--- config.mk ---
export PLATFORM = ihp-sg13g2
export DESIGN_NAME = pc_stack
export DESIGN_NICKNAME = d
export VERILOG_FILES = /design/src/rtl/pc_stack_pkg.sv /design/src/rtl/ret_stack.sv /design/src/rtl/pc_stack.sv
export VERILOG_INCLUDE_DIRS = /design/src /design/src/rtl
export SDC_FILE = /design/constraint.sdc
export NUM_CORES = 1
export LEC_CHECK = 0
export ABC_AREA = 1
export BUFFER_PORTS_ARGS = -buffer_cell sg13g2_buf_2
export CORE_MARGIN = 20
export CORE_UTILIZATION = 55
export CTS_BUF_LIST = sg13g2_buf_2 sg13g2_buf_4 sg13g2_buf_8
export DETAILED_ROUTE_END_ITERATION = 7
export PLACE_DENSITY_LB_ADDON = 0.2
export SLEW_MARGIN = 10
export SYNTH_ARGS = -nofsm -noshare
export SYNTH_HDL_FRONTEND = slang
export SYNTH_SLANG_ARGS = --single-unit
--- constraint.sdc ---
create_clock -name clk -period 2.4 [get_ports clk]
set_input_delay 0.72 -clock clk [delete_from_list [all_inputs] [get_ports clk]]
set_output_delay 0.72 -clock clk [all_outputs]
set_load 0.03 [all_outputs]
--- src/rtl/pc_defs.vh ---
// Shared sizing for the program-counter, memory and register blocks.
`ifndef PC_DEFS_VH
`define PC_DEFS_VH

`define PC_WIDTH 16
`define PC_DEPTH 4
// Stack pointer needs one extra bit so that "full" (sp == DEPTH) is representable.
`define PC_SP_W(depth) ($clog2(depth) + 1)

`endif

--- src/rtl/pc_stack_pkg.sv ---
// Shared types and defaults for the program counter with return stack.
// Action decode lives here so the priority order is written down once.
package pc_stack_pkg;

`include "pc_defs.vh"

    localparam int PC_WIDTH_DEF = `PC_WIDTH;
    localparam int PC_DEPTH_DEF = `PC_DEPTH;

    typedef enum logic [2:0] {
        ACT_HOLD,
        ACT_LOAD,
        ACT_CALL,
        ACT_RET,
        ACT_INC
    } pc_act_e;

    // Priority: load > call > ret > inc > hold.
    function automatic pc_act_e decode_act(input logic load,
                                           input logic call,
                                           input logic ret,
                                           input logic inc);
        pc_act_e act;
        if (load)      act = ACT_LOAD;
        else if (call) act = ACT_CALL;
        else if (ret)  act = ACT_RET;
        else if (inc)  act = ACT_INC;
        else           act = ACT_HOLD;
        return act;
    endfunction

endpackage

--- src/rtl/ret_stack.sv ---
// Return-address LIFO with stack pointer and full/empty flags.
// Latency: push/pop take effect at the next rising edge; dout shows the current top.
// Backpressure: push when full and pop when empty are ignored; the caller flags the error.
module ret_stack
    import pc_stack_pkg::*;
#(
    parameter int WIDTH = PC_WIDTH_DEF,
    parameter int DEPTH = PC_DEPTH_DEF
) (
    input  logic             clk,
    input  logic             rst_n,
    input  logic             push,
    input  logic             pop,
    input  logic [WIDTH-1:0] din,
    output logic [WIDTH-1:0] dout,
    output logic             full,
    output logic             empty
);

    localparam int SP_W  = `PC_SP_W(DEPTH);
    localparam int IDX_W = $clog2(DEPTH);

    logic [SP_W-1:0]  sp_q, sp_d;
    logic [WIDTH-1:0] mem_q [DEPTH];
    logic [IDX_W-1:0] wr_idx;
    logic [IDX_W-1:0] rd_idx;

    assign full   = (sp_q == SP_W'(DEPTH));
    assign empty  = (sp_q == '0);
    assign wr_idx = sp_q[IDX_W-1:0];
    // When empty this wraps to the last slot; the caller never consumes it then.
    assign rd_idx = wr_idx - IDX_W'(1);
    assign dout   = mem_q[rd_idx];

    always_comb begin
        sp_d = sp_q;
        if (push && !full) begin
            sp_d = sp_q + SP_W'(1);
        end else if (pop && !empty) begin
            sp_d = sp_q - SP_W'(1);
        end
    end

    always_ff @(posedge clk or negedge rst_n) begin
        if (!rst_n) begin
            sp_q <= '0;
        end else begin
            sp_q <= sp_d;
        end
    end

    // Contents are deliberately not reset; sp gates every read.
    always_ff @(posedge clk) begin
        if (push && !full) begin
            mem_q[wr_idx] <= din;
        end
    end

endmodule

--- src/rtl/pc_stack.sv ---
// Program counter with jump, increment, call and return via a small return stack.
// Latency: every action is visible on out one cycle after the sampling edge.
// Backpressure: none; overflow/underflow are dropped and latched in sticky stk_err.
module pc_stack
    import pc_stack_pkg::*;
#(
    parameter int WIDTH = PC_WIDTH_DEF,
    parameter int DEPTH = PC_DEPTH_DEF
) (
    input  logic             clk,
    input  logic             rst_n,
    input  logic [WIDTH-1:0] in,
    input  logic             load,
    input  logic             inc,
    input  logic             call,
    input  logic             ret,
    output logic [WIDTH-1:0] out,
    output logic             stk_empty,
    output logic             stk_full,
    output logic             stk_err
);

    pc_act_e          act;
    logic [WIDTH-1:0] out_q, out_d;
    logic [WIDTH-1:0] pc_inc;
    logic             err_q, err_d;
    logic             push, pop;
    logic [WIDTH-1:0] stk_top;
    logic             stk_full_w, stk_empty_w;

    assign act    = decode_act(load, call, ret, inc);
    assign pc_inc = out_q + WIDTH'(1);

    always_comb begin
        out_d = out_q;
        err_d = err_q;
        push  = 1'b0;
        pop   = 1'b0;
        case (act)
            ACT_LOAD: out_d = in;
            ACT_CALL: begin
                if (stk_full_w) begin
                    err_d = 1'b1;
                end else begin
                    push  = 1'b1;
                    out_d = in;
                end
            end
            ACT_RET: begin
                if (stk_empty_w) begin
                    err_d = 1'b1;
                end else begin
                    pop   = 1'b1;
                    out_d = stk_top;
                end
            end
            ACT_INC:  out_d = pc_inc;
            default:  out_d = out_q;
        endcase
    end

    always_ff @(posedge clk or negedge rst_n) begin
        if (!rst_n) begin
            out_q <= '0;
            err_q <= 1'b0;
        end else begin
            out_q <= out_d;
            err_q <= err_d;
        end
    end

    ret_stack #(
        .WIDTH(WIDTH),
        .DEPTH(DEPTH)
    ) u_ret_stack (
        .clk   (clk),
        .rst_n (rst_n),
        .push  (push),
        .pop   (pop),
        .din   (pc_inc),
        .dout  (stk_top),
        .full  (stk_full_w),
        .empty (stk_empty_w)
    );

    assign out       = out_q;
    assign stk_empty = stk_empty_w;
    assign stk_full  = stk_full_w;
    assign stk_err   = err_q;

endmodule

; ---- Word level (Yosys, flattened, before mapping)
; Memory sizes are Yosys's and may differ from the RTL's.
; Index checks and enable logic that the tools add are counted.
; Widths: inputs -> output; s select.
[totals]
mem_bits_rw = 64
inputBits = 22
output_inout_bits = 19
wordCells = 45
memories = 1
ff_bits = 20
[op_classes]
mux = 18
addsub = 4
eq_ne = 9
n_reduce_logical = 10
[memory_table]
columns = memory, words, word_bits, read_ports, rd_ports_with_merged_regs, wr, line
row1 = u_ret_stack.mem_q, 4, 16, 1, 0, 1, ret_stack.sv:24  ; logic [WIDTH-1:0] mem_q [DEPTH];
[op_table]
columns = op, count
row1 = $pmux 16 s4, 1
row2 = $mux 16, 2
row3 = $mux 3, 6
row4 = $add 16x1->16 const B, 1
row5 = $mux 1, 8
row6 = $eq 3x2->1 const B, 2
row7 = $eq 3x3->1 const B, 2
row8 = $reduce_and 3->1, 2
row9 = $ne 2x1->1 const B, 2
row10 = $ne 2x2->1 const B, 2
row11 = $reduce_bool 2->1, 2
row12 = $reduce_bool 4->1, 1
row13 = $add 3x1->3 const B, 1
row14 = $eq 3x1->1 const B, 1
row15 = $logic_not 3->1, 1
row16 = $sub 3x1->3 const B, 1
row17 = $logic_and 1x1->1, 2
row18 = $logic_not 1->1, 2
row19 = $pmux 1 s2, 1
row20 = $sub 2x1->2 const B, 1

; ---- Logic depth before layout (Yosys ltp)
; Gate-level depths: netlist of run 1.
[logic_depth]
word_depth = 9
depth_mapped = 11
ltp_nobuf = 11

; ---- Modules after synthesis
; A second synthesis of run 1 with hierarchy kept.
[hier_totals]
cells_unflattened = 457
area_unflattened_um2 = 7420.7
[modules_own_cells]
columns = mod, n_inst, cells_per_inst, area_each_um2
row1 = ret_stack, 1, 317, 5391.2
row2 = pc_stack, 1, 140, 2029.5

; ---- Worst setup path before layout of run 1
; Ideal clock, no wire load.
[synth_path]
path_type = in2reg
start = input call
end = register out_q[4] (netlist: out[4])
stages = 7
path_buffers = 1
t_arrival_ns = 1.649
required_ns = 2.273
slack_ns = 0.624
cell_sequence = inv_1 -> nand2_1 -> nor3_1 -> nor2_1 -> buf_1 -> a221oi_1 -> a21oi_1
[synth_via]
elab_chain_len = 5
[synth_lines]
columns = element, line
row1 = start: declaration, pc_stack.sv:15  ; input logic call,
row2 = $mux 3 *, pc_stack_pkg.sv:25  ; else if (call) act = ACT_CALL;
row3 = $mux 3 *, pc_stack_pkg.sv:24  ; if (load) act = ACT_LOAD;
row4 = "$eq 3x2->1, or another cell as far along", pc_stack.sv:39  ; case (act)
row5 = $ne 2x2->1 (no line) or $reduce_bool 4->1 (tied branches), -
row6 = $reduce_and 3->1 (no line), -
row7 = end signal: assignment, pc_stack.sv:67  ; out_q <= out_d;
row8 = end: declaration, pc_stack.sv:24  ; logic [WIDTH-1:0] out_q, out_d;
; Mark *: on every way between the ends. The rest lies on a longest branch, timed or not.
; A chain may end at the register's enable or synchronous reset.

; ---- Final worst setup path of run 1
[layout_path]
start = register out_q[0] (netlist: out[0])
end = memory u_ret_stack.mem_q[0][15] (netlist bit)
[layout_via]
elab_chain_len = 1
[layout_lines]
columns = element, line
row1 = $add 16x1->16, pc_stack.sv:32  ; assign pc_inc = out_q + WIDTH'(1);
row2 = end: declaration, ret_stack.sv:24
; No other way between the ends.

==> key figures, run 1 <==
Yosys
  • Synth unique cells: 27
  • Synth Cell Area: 7220 um2
  • Number of synthesized register bits: 84
  • Mean Syn Cell Area: 16.5 um2
  • Sequential area share after synthesis: 57.0%
  • Top FF cell, synth: dfrbpq_1
  • Syn Inst Count: 437
  • Yosys warning count: 1

Hold path
  • Hold crit path type: register to register
  • Worst Hold Launch: stk_err
  • WHS Endpoint: stk_err
  • Hold path cells: 1

Routing
  • Max layer used: Metal5
  • WL/cell: 24.3 um
  • Drt drc: 0
  • Via count: 3509
  • Pre-Repair DR Iteration Count: 4
  • Routed Metal3 length: 6650 um
  • DRT Metal2 WL: 7000 um
  • Initial drt markers: 168
  • Metal4 wire len: 536 um
  • DRT antenna net count: 0
  • WL final: 14200 um
  • Via density: 6.02

Status
  • Failing checks: max-fanout violations
  • Status: finished, violations left

STA
  • Pins Over Slew Limit: 0
  • RSZ-0062 raised after global routing: false
  • Setup TNS: 0 ps
  • Post-route clock period utilization: 81.6%
  • Worst-Margin Slew: 344 ps
  • Peak Freq: 0.511 GHz
  • Max-fanout violation count: 1
  • Final setup vio count: 0
  • Relative slew slack: 86.3%
  • Worst Skew: 8.19 ps
  • Fin. Hold Viols: 0
  • Fin crit period: 1960 ps

Clock network
  • TritonCTS buffer count: 17
  • CTS tree: built
  • Clk Latency, worst-skew pair: 340 ps
  • CTS clk-pin slew, worst paths: 40 ps
  • Deepest clock path buffer count: 2
  • # hold bufs at CTS: 0
  • Htree depth: 4
  • Root Driver: buf_4
  • Post-cts resize count: 0
  • TritonCTS Sinks: 84
  • Post-CTS setup buffers: 0

Finish
  • N_diodes: 0
  • Share of cells above drive strength 1: 11.7%
  • Fin area: 8600 um2
  • Total Nets Final: 595
  • Area growth from synthesis to layout: 19.2%

Global routing
  • Total gr overflow: 0
  • Gr usage total: 8.48%
  • First-pass GRT wire length: 22700 um
  • Initial antenna violation count: 0
  • Largest net degree at the start of global routing: 17
  • Vias in the first global route: 3587

Placed design
  • GPL Wtd Cong: 0.497
  • Post-DP Area: 8140 um2
  • Port buffer count: 40
  • Estimated wirelength of the detail-placed design: 10800 um

Setup path
  • CP Data Required Time: 2610 ps
  • RR Startpoint: out[0]
  • Crit. End Element: register
  • R2r setup slk: 440 ps
  • Startpoint types: register
  • Reg-to-reg endpoint: u_ret_stack.mem_q[0][15]
  • WP data arrival: 2170 ps
  • Worst Path Class, Setup: register to register
  • Worst-path maximum fanout: 8
  • Reg2reg path depth: 11

Die
  • Die area: 23900 um2
  • Die width: 155 um
  • Well Taps: 0
  • Die Ht: 155 um
  • # rows: 29
  • Initial Utilization: 57.6%
  • Num ports: 41
  • Core region area: 12500 um2

Pwr
  • Worst ir drop on vdd: 6830 uV
  • Leakage: 0.290 uW
  • Power Density: 594 nW/um2

Run
  • Max-Cap Viols: 0
-- cells in the final DEF, fill, tap and decap left out, types with 12 or more instances in the layout --
cell and count:
dfrbpq_1 84, a21oi_1 68, a221oi_1 12, buf_8 16, nand2_1 39, nor2_1 73, a22oi_1 46, inv_1 48
tiehi 64, buf_1 35, buf_2 43
-- flip-flops by register name, summed over array words and instances (netlist names) --
signal and count:
stk_err 1, u_ret_stack.mem_q 64, out 16, u_ret_stack.sp_q 3
-- per-layer routing --
metal   track usage [%]  up-vias
Metal2             20.9     1621
Metal3             13.7       94
Metal5                0        -
Metal1                -     1792
Metal4            0.116        2
-- how the worst max path moves through the flow --
stage	start	end	slack, ps
after floorplan	call	out[4]	620
after global placement	load	out[2]	440
after detailed placement	load	out[2]	320
after CTS	out[0]	u_ret_stack.mem_q[0][15]	450
after global routing	out[0]	out[14]	310
final	out[0]	u_ret_stack.mem_q[0][15]	440
-- critical path, stage by stage, from the launching register on --
cell	delay, ps
dfrbpq_1	300
nand2_2	120
nor3_2	100
nand4_1	270
nor3_2	190
nand4_1	300
nor2_2	110
nand3_1	160
nand2_1	80
nand2_2	80
inv_2	60
a21oi_1	70
-- logic make-up (layout without fill, tap and decap cells) --
kind of cell	after synthesis	after routing	share of synthesized area (%)
compound gates	133	133	18.8
flops	84	84	57.0
simple gates	144	144	15.7
other cells	1	64	0.101
buf+inv	62	145	5.35
xor+xnor	5	5	1.01
mux	8	8	2.01
-- through the flow --
step | cells | util, % | hold WS [ps] | setup WS (ps) | total power [uW]
global placement | 554 | 65.0 | 273 | 435 | 4150
CTS | 583 | 68.7 | 286 | 451 | 5110
detailed placement | 554 | 65.0 | 275 | 323 | 4210
floorplan | 500 | - | 269 | 624 | 3750
finish | 583 | 68.7 | 285 | 442 | 5110
global route | 583 | 68.7 | 315 | 314 | 5370
-- power by group --
part | switching (uW) | total [uW] | internal, uW
clock | 376 | 894 | 518
combinational | 808 | 1260 | 453
sequential | 236 | 2960 | 2720
total | 1420 | 5110 | 3690
-- Yosys cell counts, drive strengths merged, types with 2 or more instances --
cell type | count | share of area (%)
and2 | 3 | 0.38
dfrbpq | 84 | 57
nor2b | 2 | 0.25
nand2b | 2 | 0.25
a21oi | 68 | 8.5
mux2 | 8 | 2.0
xnor2 | 4 | 0.80
nand2 | 42 | 4.4
buf | 24 | 2.4
inv | 38 | 2.9
a221oi | 12 | 2.4
a22oi | 46 | 6.9
nor2 | 74 | 7.5
o21ai | 6 | 0.75
nand4 | 2 | 0.30
nor3 | 6 | 0.96
nand3 | 11 | 1.4
-- final cells by class --
type | instances | area (um2)
sequential | 84 | 4120
fill | 608 | 3920
clock buffer | 17 | 392
inverter | 38 | 210
tie | 64 | 464
clock inverter | 12 | 65.3
multi-input combinational | 290 | 2710
timing repair buffer | 78 | 644
(Power assumes the default switching activity.)
==> run 2, diff against run 1 <==
==> constraint.sdc (replaced) <==
create_clock -name clk -period 2 [get_ports clk]
set_input_delay 0.6 -clock clk [delete_from_list [all_inputs] [get_ports clk]]
set_output_delay 0.6 -clock clk [all_outputs]
set_load 0.03 [all_outputs]
==> run 2 against run 1 <==
Compared with the run above:
- the run still ends with max-fanout violations unresolved
- first-iteration DRC count is 51% higher
- setup slack worse by 190 ps
- clock power is 19% higher
- sequential share of layout area shrank 0.38 points
- worst hold slack hardly changed
- core utilization rose by 0.55 points
- critical endpoint is now stk_empty
- highest routed layer is now Metal4
==> key figures, run 2 (synthesized netlist as in run 1, its figures left out) <==
Routing
  • Metal4 wire len: 481 um (was 536 um)
  • Pre-Repair DR Iteration Count: 4 (unchanged)
  • WL final: 14000 um (was 14200 um)
  • Via count: 3550 (was 3509)
  • Drt drc: 0 (unchanged)
  • WL/cell: 23.6 um (was 24.3 um)
  • DRT antenna net count: 0 (unchanged)
  • DRT Metal2 WL: 6980 um (was 7000 um)
  • Via density: 6.02 (about the same)
  • Routed Metal3 length: 6490 um (was 6650 um)
  • Initial drt markers: 253 (was 168)

STA
  • Max-fanout violation count: 1 (unchanged)
  • Peak Freq: 0.574 GHz
  • Pins Over Slew Limit: 0 (unchanged)
  • Final setup margin: 257 ps (was 442 ps)
  • Relative slew slack: 86.0% (was 86.3%)
  • Fin crit period: 1740 ps
  • Worst Skew: 4.29 ps (was 8.19 ps)
  • Post-route clock period utilization: 87.2%
  • Worst-Margin Slew: 351 ps (was 344 ps)
  • Setup TNS: 0 ps (unchanged)
  • Fin. Hold Viols: 0 (unchanged)
  • Final setup vio count: 0 (unchanged)
  • RSZ-0062 raised after global routing: false (unchanged)

Setup path
  • Worst path slowest cell: dfrbpq_1 (unchanged)
  • CP Launch Point: u_ret_stack.sp_q[0] (was out[0])
  • Startpoint types: register (unchanged)
  • Setup crit end: stk_empty (was u_ret_stack.mem_q[0][15])
  • Reg2reg path depth: 10 (was 11)
  • CP dominant cell by count: nor2_1
  • R2r setup slk: 310 ps (was 440 ps)
  • Crit. End Element: output port (was register)
  • RR Startpoint: out[1] (was out[0])
  • WP data arrival: 1140 ps (was 2170 ps)
  • CP Data Required Time: 1400 ps (was 2610 ps)
  • Reg-to-reg endpoint: u_ret_stack.mem_q[1][15] (was u_ret_stack.mem_q[0][15])
  • Worst-path maximum fanout: 5 (was 8)
  • CP Cell Sequence: nor2_1 -> inv_1 -> nor2_1 -> buf_2 (was nand2_2 -> nor3_2 -> nand4_1 -> nor3_2 -> nand4_1 -> nor2_2 -> nand3_1 -> nand2_1 -> nand2_2 -> inv_2 -> a21oi_1)
  • Worst Path Class, Setup: register to output port (was register to register)
  • Critical Path Max Stage Delay: 220 ps (was 300 ps)

Pwr
  • Leakage: 0.291 uW (was 0.290 uW)
  • Power Density: 707 nW/um2 (was 594 nW/um2)
  • Power, Total: 6130 uW (was 5110 uW)
  • Worst ir drop on vdd: 7550 uV (was 6830 uV)

Finish
  • Share of cells above drive strength 1: 11.9% (was 11.7%)
  • Total Nets Final: 602 (was 595)
  • Most frequent cells in the layout: dfrbpq_1 (84), nor2_1 (73), a21oi_1 (68) (unchanged)
  • Fin util: 69.2% (was 68.7%)
  • N_diodes: 0 (unchanged)
  • Layout Cells excl Fill: 590 (was 583)
  • Largest register FFs: 64 (unchanged)
  • Most common cell after layout, fill and taps aside: dfrbpq_1 (unchanged)
  • Area growth from synthesis to layout: 20.1% (was 19.2%)
  • Biggest register: u_ret_stack.mem_q (unchanged)

Run
  • Max-Cap Viols: 0 (unchanged)

Global routing
  • First-pass GRT wire length: 22200 um (was 22700 um)
  • Initial antenna violation count: 0 (unchanged)
  • Vias in the first global route: 3548 (was 3587)
  • Total gr overflow: 0 (unchanged)
  • Largest net degree at the start of global routing: 17 (unchanged)
  • Gr usage total: 8.31% (was 8.48%)

Placed design
  • DP Cell Count: 561 (was 554)
  • Pre-CTS setup slack: 227 ps (was 323 ps)
  • GPL Wtd Cong: 0.504 (was 0.497)
  • Estimated wirelength of the detail-placed design: 11000 um (was 10800 um)
  • Port buffer count: 40 (unchanged)

Die
  • Die width: 155 um (unchanged)
  • # rows: 29 (unchanged)
  • Well Taps: 0 (unchanged)
  • Die area: 23900 um2 (unchanged)
  • Initial Utilization: 57.6% (unchanged)
  • Die Ht: 155 um (unchanged)
  • Core region area: 12500 um2 (unchanged)
  • Num ports: 41 (unchanged)

Status
  • Status: finished, violations left (unchanged)
  • Failing checks: max-fanout violations (unchanged)

Clock network
  • Post-CTS setup buffers: 0 (unchanged)
  • # hold bufs at CTS: 0 (unchanged)
  • TritonCTS buffer count: 17 (unchanged)
  • Deepest clock path buffer count: 2 (unchanged)
  • Htree depth: 4 (unchanged)
  • CTS clk-pin slew, worst paths: 40 ps (about the same)
  • Root Driver: buf_4 (unchanged)
  • Post-cts resize count: 0 (unchanged)
  • CTS tree: built (unchanged)
  • Clk Latency, worst-skew pair: 340 ps (about the same)
  • TritonCTS Sinks: 84 (unchanged)

Hold path
  • Hold crit path type: register to register (unchanged)
==> run 2: cell type report <==
cell class              instances  area [um2]
inverters                      38         210
tie cells                      64         464
multi-input cells             290        2710
fillers                       593        3850
repair buffers                 85         713
clock inverters                12        65.3
flip-flops and latches         84        4120
clock buffers                  17         392
==> run 2: metal layers <==
metal / vias to the layer above / part of all wire [%] / global-route usage (%)
Metal2: 1628 / 50 / 20.7
Metal3: 100 / 46 / 13.3
Metal5: - / 0 / 0
Metal4: 0 / 3.4 / 0.116
Metal1: 1822 / - / -
==> run 2: critical path: cells and delay by family (launching register included) <==
family / cells / cell delay (ps)
and+or+nand+nor: 2 / 310
buffers and inverters: 2 / 280
DFF: 1 / 220
==> run 2: worst min path at each step <==
stage,to,depth (start not counted),from
after global placement,stk_err,1,stk_err
after floorplan,u_ret_stack.sp_q[2],1,u_ret_stack.sp_q[2]
after detailed placement,stk_err,1,stk_err
after CTS,stk_err,1,stk_err
final,stk_err,1,stk_err
after global routing,stk_err,1,stk_err
==> run 2: stage by stage <==
step           area (um2)  hold WS (ps)
2_1_floorplan        7680           269
3_3_place_gp         8210           275
3_5_place_dp         8210           279
4_1_cts              8670           289
5_1_grt              8670           306
6_report             8670           285
==> run 2: report_power, final <==
part | internal (uW) | switching, uW
logic | 553 | 968
clock network | 621 | 441
registers | 3270 | 282
total | 4440 | 1690
==> run 3, diff against run 2 <==
--- a/config.mk
+++ b/config.mk
@@ -7,6 +7,7 @@
 export NUM_CORES = 1
 export LEC_CHECK = 0
 export ABC_AREA = 1
+export ABC_CLOCK_PERIOD_IN_PS = 1700
 export BUFFER_PORTS_ARGS = -buffer_cell sg13g2_buf_2
 export CORE_MARGIN = 20
 export CORE_UTILIZATION = 55
==> constraint.sdc (replaced) <==
create_clock -name clk -period 1.7 [get_ports clk]
set_input_delay 0.51 -clock clk [delete_from_list [all_inputs] [get_ports clk]]
set_output_delay 0.51 -clock clk [all_outputs]
set_load 0.03 [all_outputs]
==> run 3 against run 2 <==
Compared with the run above:
- the flow still finishes with violations (max-fanout violations)
- via count is 0.28% lower
- flip-flop and latch count is the same
- combinational power is 19% higher
- worst hold slack improved by 6.7 ps
- clock power up 17%
- sequential share of layout area shrank 0.70 points
- power grew 18%
- global-route usage decreased by 0.13 points
- clock skew is 0.51 ps lower
- die area stayed put
- core utilization rose by 1.1 points
- final area rose by 1.5%
==> key figures, run 3 (synthesized netlist as in run 1, its figures left out) <==
Finish
  • Share of cells above drive strength 1: 13.9% (was 11.9%)
  • Biggest register: u_ret_stack.mem_q (unchanged)
  • Largest register FFs: 64 (unchanged)
  • Layout Cells excl Fill: 596 (was 590)
  • Most frequent cells in the layout: dfrbpq_1 (83), nor2_1 (72), a21oi_1 (68) (was dfrbpq_1 (84), nor2_1 (73), a21oi_1 (68))
  • Fin area: 8810 um2 (was 8670 um2)
  • N_diodes: 0 (unchanged)
  • Most common cell after layout, fill and taps aside: dfrbpq_1 (unchanged)
  • Layout fillers: 574 (was 593)
  • Total Nets Final: 608 (was 602)
  • Area growth from synthesis to layout: 22.0% (was 20.1%)

Die
  • # rows: 29 (unchanged)
  • Num ports: 41 (unchanged)
  • Initial Utilization: 57.6% (unchanged)
  • Well Taps: 0 (unchanged)
  • Die Ht: 155 um (unchanged)
  • Core region area: 12500 um2 (unchanged)
  • Die width: 155 um (unchanged)
  • Die area: 23900 um2 (unchanged)

Pwr
  • Power Density: 821 nW/um2 (was 707 nW/um2)
  • Combinational power share: 25.1% (was 24.8%)
  • Leakage: 0.288 uW (was 0.291 uW)
  • Worst ir drop on vdd: 10300 uV (was 7550 uV)
  • Int Pwr: 5250 uW (was 4440 uW)
  • Reg power frac: 57.7% (was 57.9%)
  • Sw Ratio: 27.3% (was 27.6%)
  • Net Sw Power: 1970 uW (was 1690 uW)
  • Clock Power Share: 17.2% (was 17.3%)

Placed design
  • GPL Wtd Cong: 0.509 (was 0.504)
  • DP Cell Count: 565 (was 561)
  • Post-DP Area: 8310 um2 (was 8210 um2)
  • Port buffer count: 40 (unchanged)
  • Estimated wirelength of the detail-placed design: 11000 um (about the same)

Global routing
  • Gr usage total: 8.17% (was 8.31%)
  • Total gr overflow: 0 (unchanged)
  • Initial antenna violation count: 0 (unchanged)
  • First-pass GRT wire length: 22200 um (about the same)
  • Largest net degree at the start of global routing: 17 (unchanged)
  • Vias in the first global route: 3585 (was 3548)

Clock network
  • CTS tree: built (unchanged)
  • Clk Latency, worst-skew pair: 330 ps (was 340 ps)
  • TritonCTS Sinks: 84 (unchanged)
  • TritonCTS buffer count: 17 (unchanged)
  • Deepest clock path buffer count: 2 (unchanged)
  • CTS clk-pin slew, worst paths: 30 ps (was 40 ps)
  • Root Driver: buf_4 (unchanged)
  • Htree depth: 4 (unchanged)
  • # hold bufs at CTS: 0 (unchanged)

STA
  • Pins Over Slew Limit: 0 (unchanged)
  • Worst Skew: 3.78 ps (was 4.29 ps)
  • Peak Freq: 0.623 GHz
  • Fin crit period: 1610 ps
  • Post-route clock period utilization: 94.5%
  • Fin. Hold Viols: 0 (unchanged)
  • Relative slew slack: 85.6% (was 86.0%)
  • Max-fanout violation count: 1 (unchanged)
  • Final setup vio count: 0 (unchanged)
  • Worst-Margin Slew: 361 ps (was 351 ps)

Routing
  • Drt drc: 0 (unchanged)
  • Via density: 5.94 (was 6.02)
  • DRT antenna net count: 0 (unchanged)
  • Pre-Repair DR Iteration Count: 4 (unchanged)
  • WL/cell: 23.2 um (was 23.6 um)
  • WL final: 13800 um (was 14000 um)
  • Via count: 3540 (was 3550)
  • Initial drt markers: 166 (was 253)

Run
  • Max-Cap Viols: 0 (unchanged)

Setup path
  • Crit. End Element: output port (unchanged)
  • WP data arrival: 1100 ps (was 1140 ps)
  • Worst Path Class, Setup: register to output port (unchanged)
  • CP Data Required Time: 1190 ps (was 1400 ps)
  • Startpoint types: register (unchanged)
  • Worst-path maximum fanout: 5 (unchanged)

Hold path
  • Hold crit path type: register to register (unchanged)

Status
  • Status: finished, violations left (unchanged)
  • Failing checks: max-fanout violations (unchanged)
==> run 3: what timing repair did <==
item,4_1_cts,5_1_grt
setup buffers,0,2
gates resized for setup,0,5
endpoints found under the setup margin,0,21
==> run 3: final cells by class <==
cell class / instances / area (um2) / share of cell area (%)
clock buffer: 17 / 392 / 4.45
sequential: 84 / 4120 / 46.8
tie: 64 / 464 / 5.28
inverter: 38 / 210 / 2.39
clock inverter: 12 / 65.3 / 0.742
multi-input combinational: 290 / 2730 / 31.0
timing repair buffer: 91 / 829 / 9.42
==> run 3: metrics by stage <==
stage | setup WS, ps | TNS (ps) | utilization [%] | hold WS (ps) | power, uW
5_1_grt | -30.4 | -79.2 | 70.3 | 312 | 7600
2_1_floorplan | 49.4 | 0 | - | 269 | 5300
3_5_place_dp | 59.0 | 0 | 66.4 | 282 | 5970
3_3_place_gp | 74.4 | 0 | 66.4 | 273 | 5900
6_report | 93.7 | 0 | 70.3 | 291 | 7220
4_1_cts | 9.30 | 0 | 70.0 | 295 | 7230
==> run 3: final timing paths <==
| check | from | endpoint | slack (ps) | cells after the start |
|---|---|---|---|---|
| setup / recovery | u_ret_stack.sp_q[0] | stk_empty | 90 | 4 |
| hold / removal | stk_err | stk_err | 290 | 1 |
| setup reg to reg | out[2] | out[13] | 130 | 12 |
| hold reg to reg | stk_err | stk_err | 290 | 1 |
| max in group asynchronous | rst_n | out[4] | 990 | 2 |
| min in group asynchronous | rst_n | out[12] | 420 | 1 |
==> run 3: power groups by stage <==
stage	Sequential (uW)	Clock [uW]	Combinational, uW
final	4170	1240	1810
after global routing	4220	1340	2030
after CTS	4160	1260	1800
after detailed placement	4180	0	1790
after global placement	4160	0	1740
after floorplan	4200	0	1100
==> run 3: layer usage <==
layer	vias up	part of all wire [%]	routed length, um	global-route usage (%)
Metal1	1826	-	-	-
Metal2	1628	50	6830	19.7
Metal5	-	0	0	0
Metal4	0	2.9	401	0.0193
Metal3	86	48	6570	13.7
==> run 3: worst max-delay path, cell delays in order, from the launching register on <==
cell and delay, ps:
dfrbpq_1 240, nor2_2 140, inv_1 100, nor2_1 130
buf_2 150
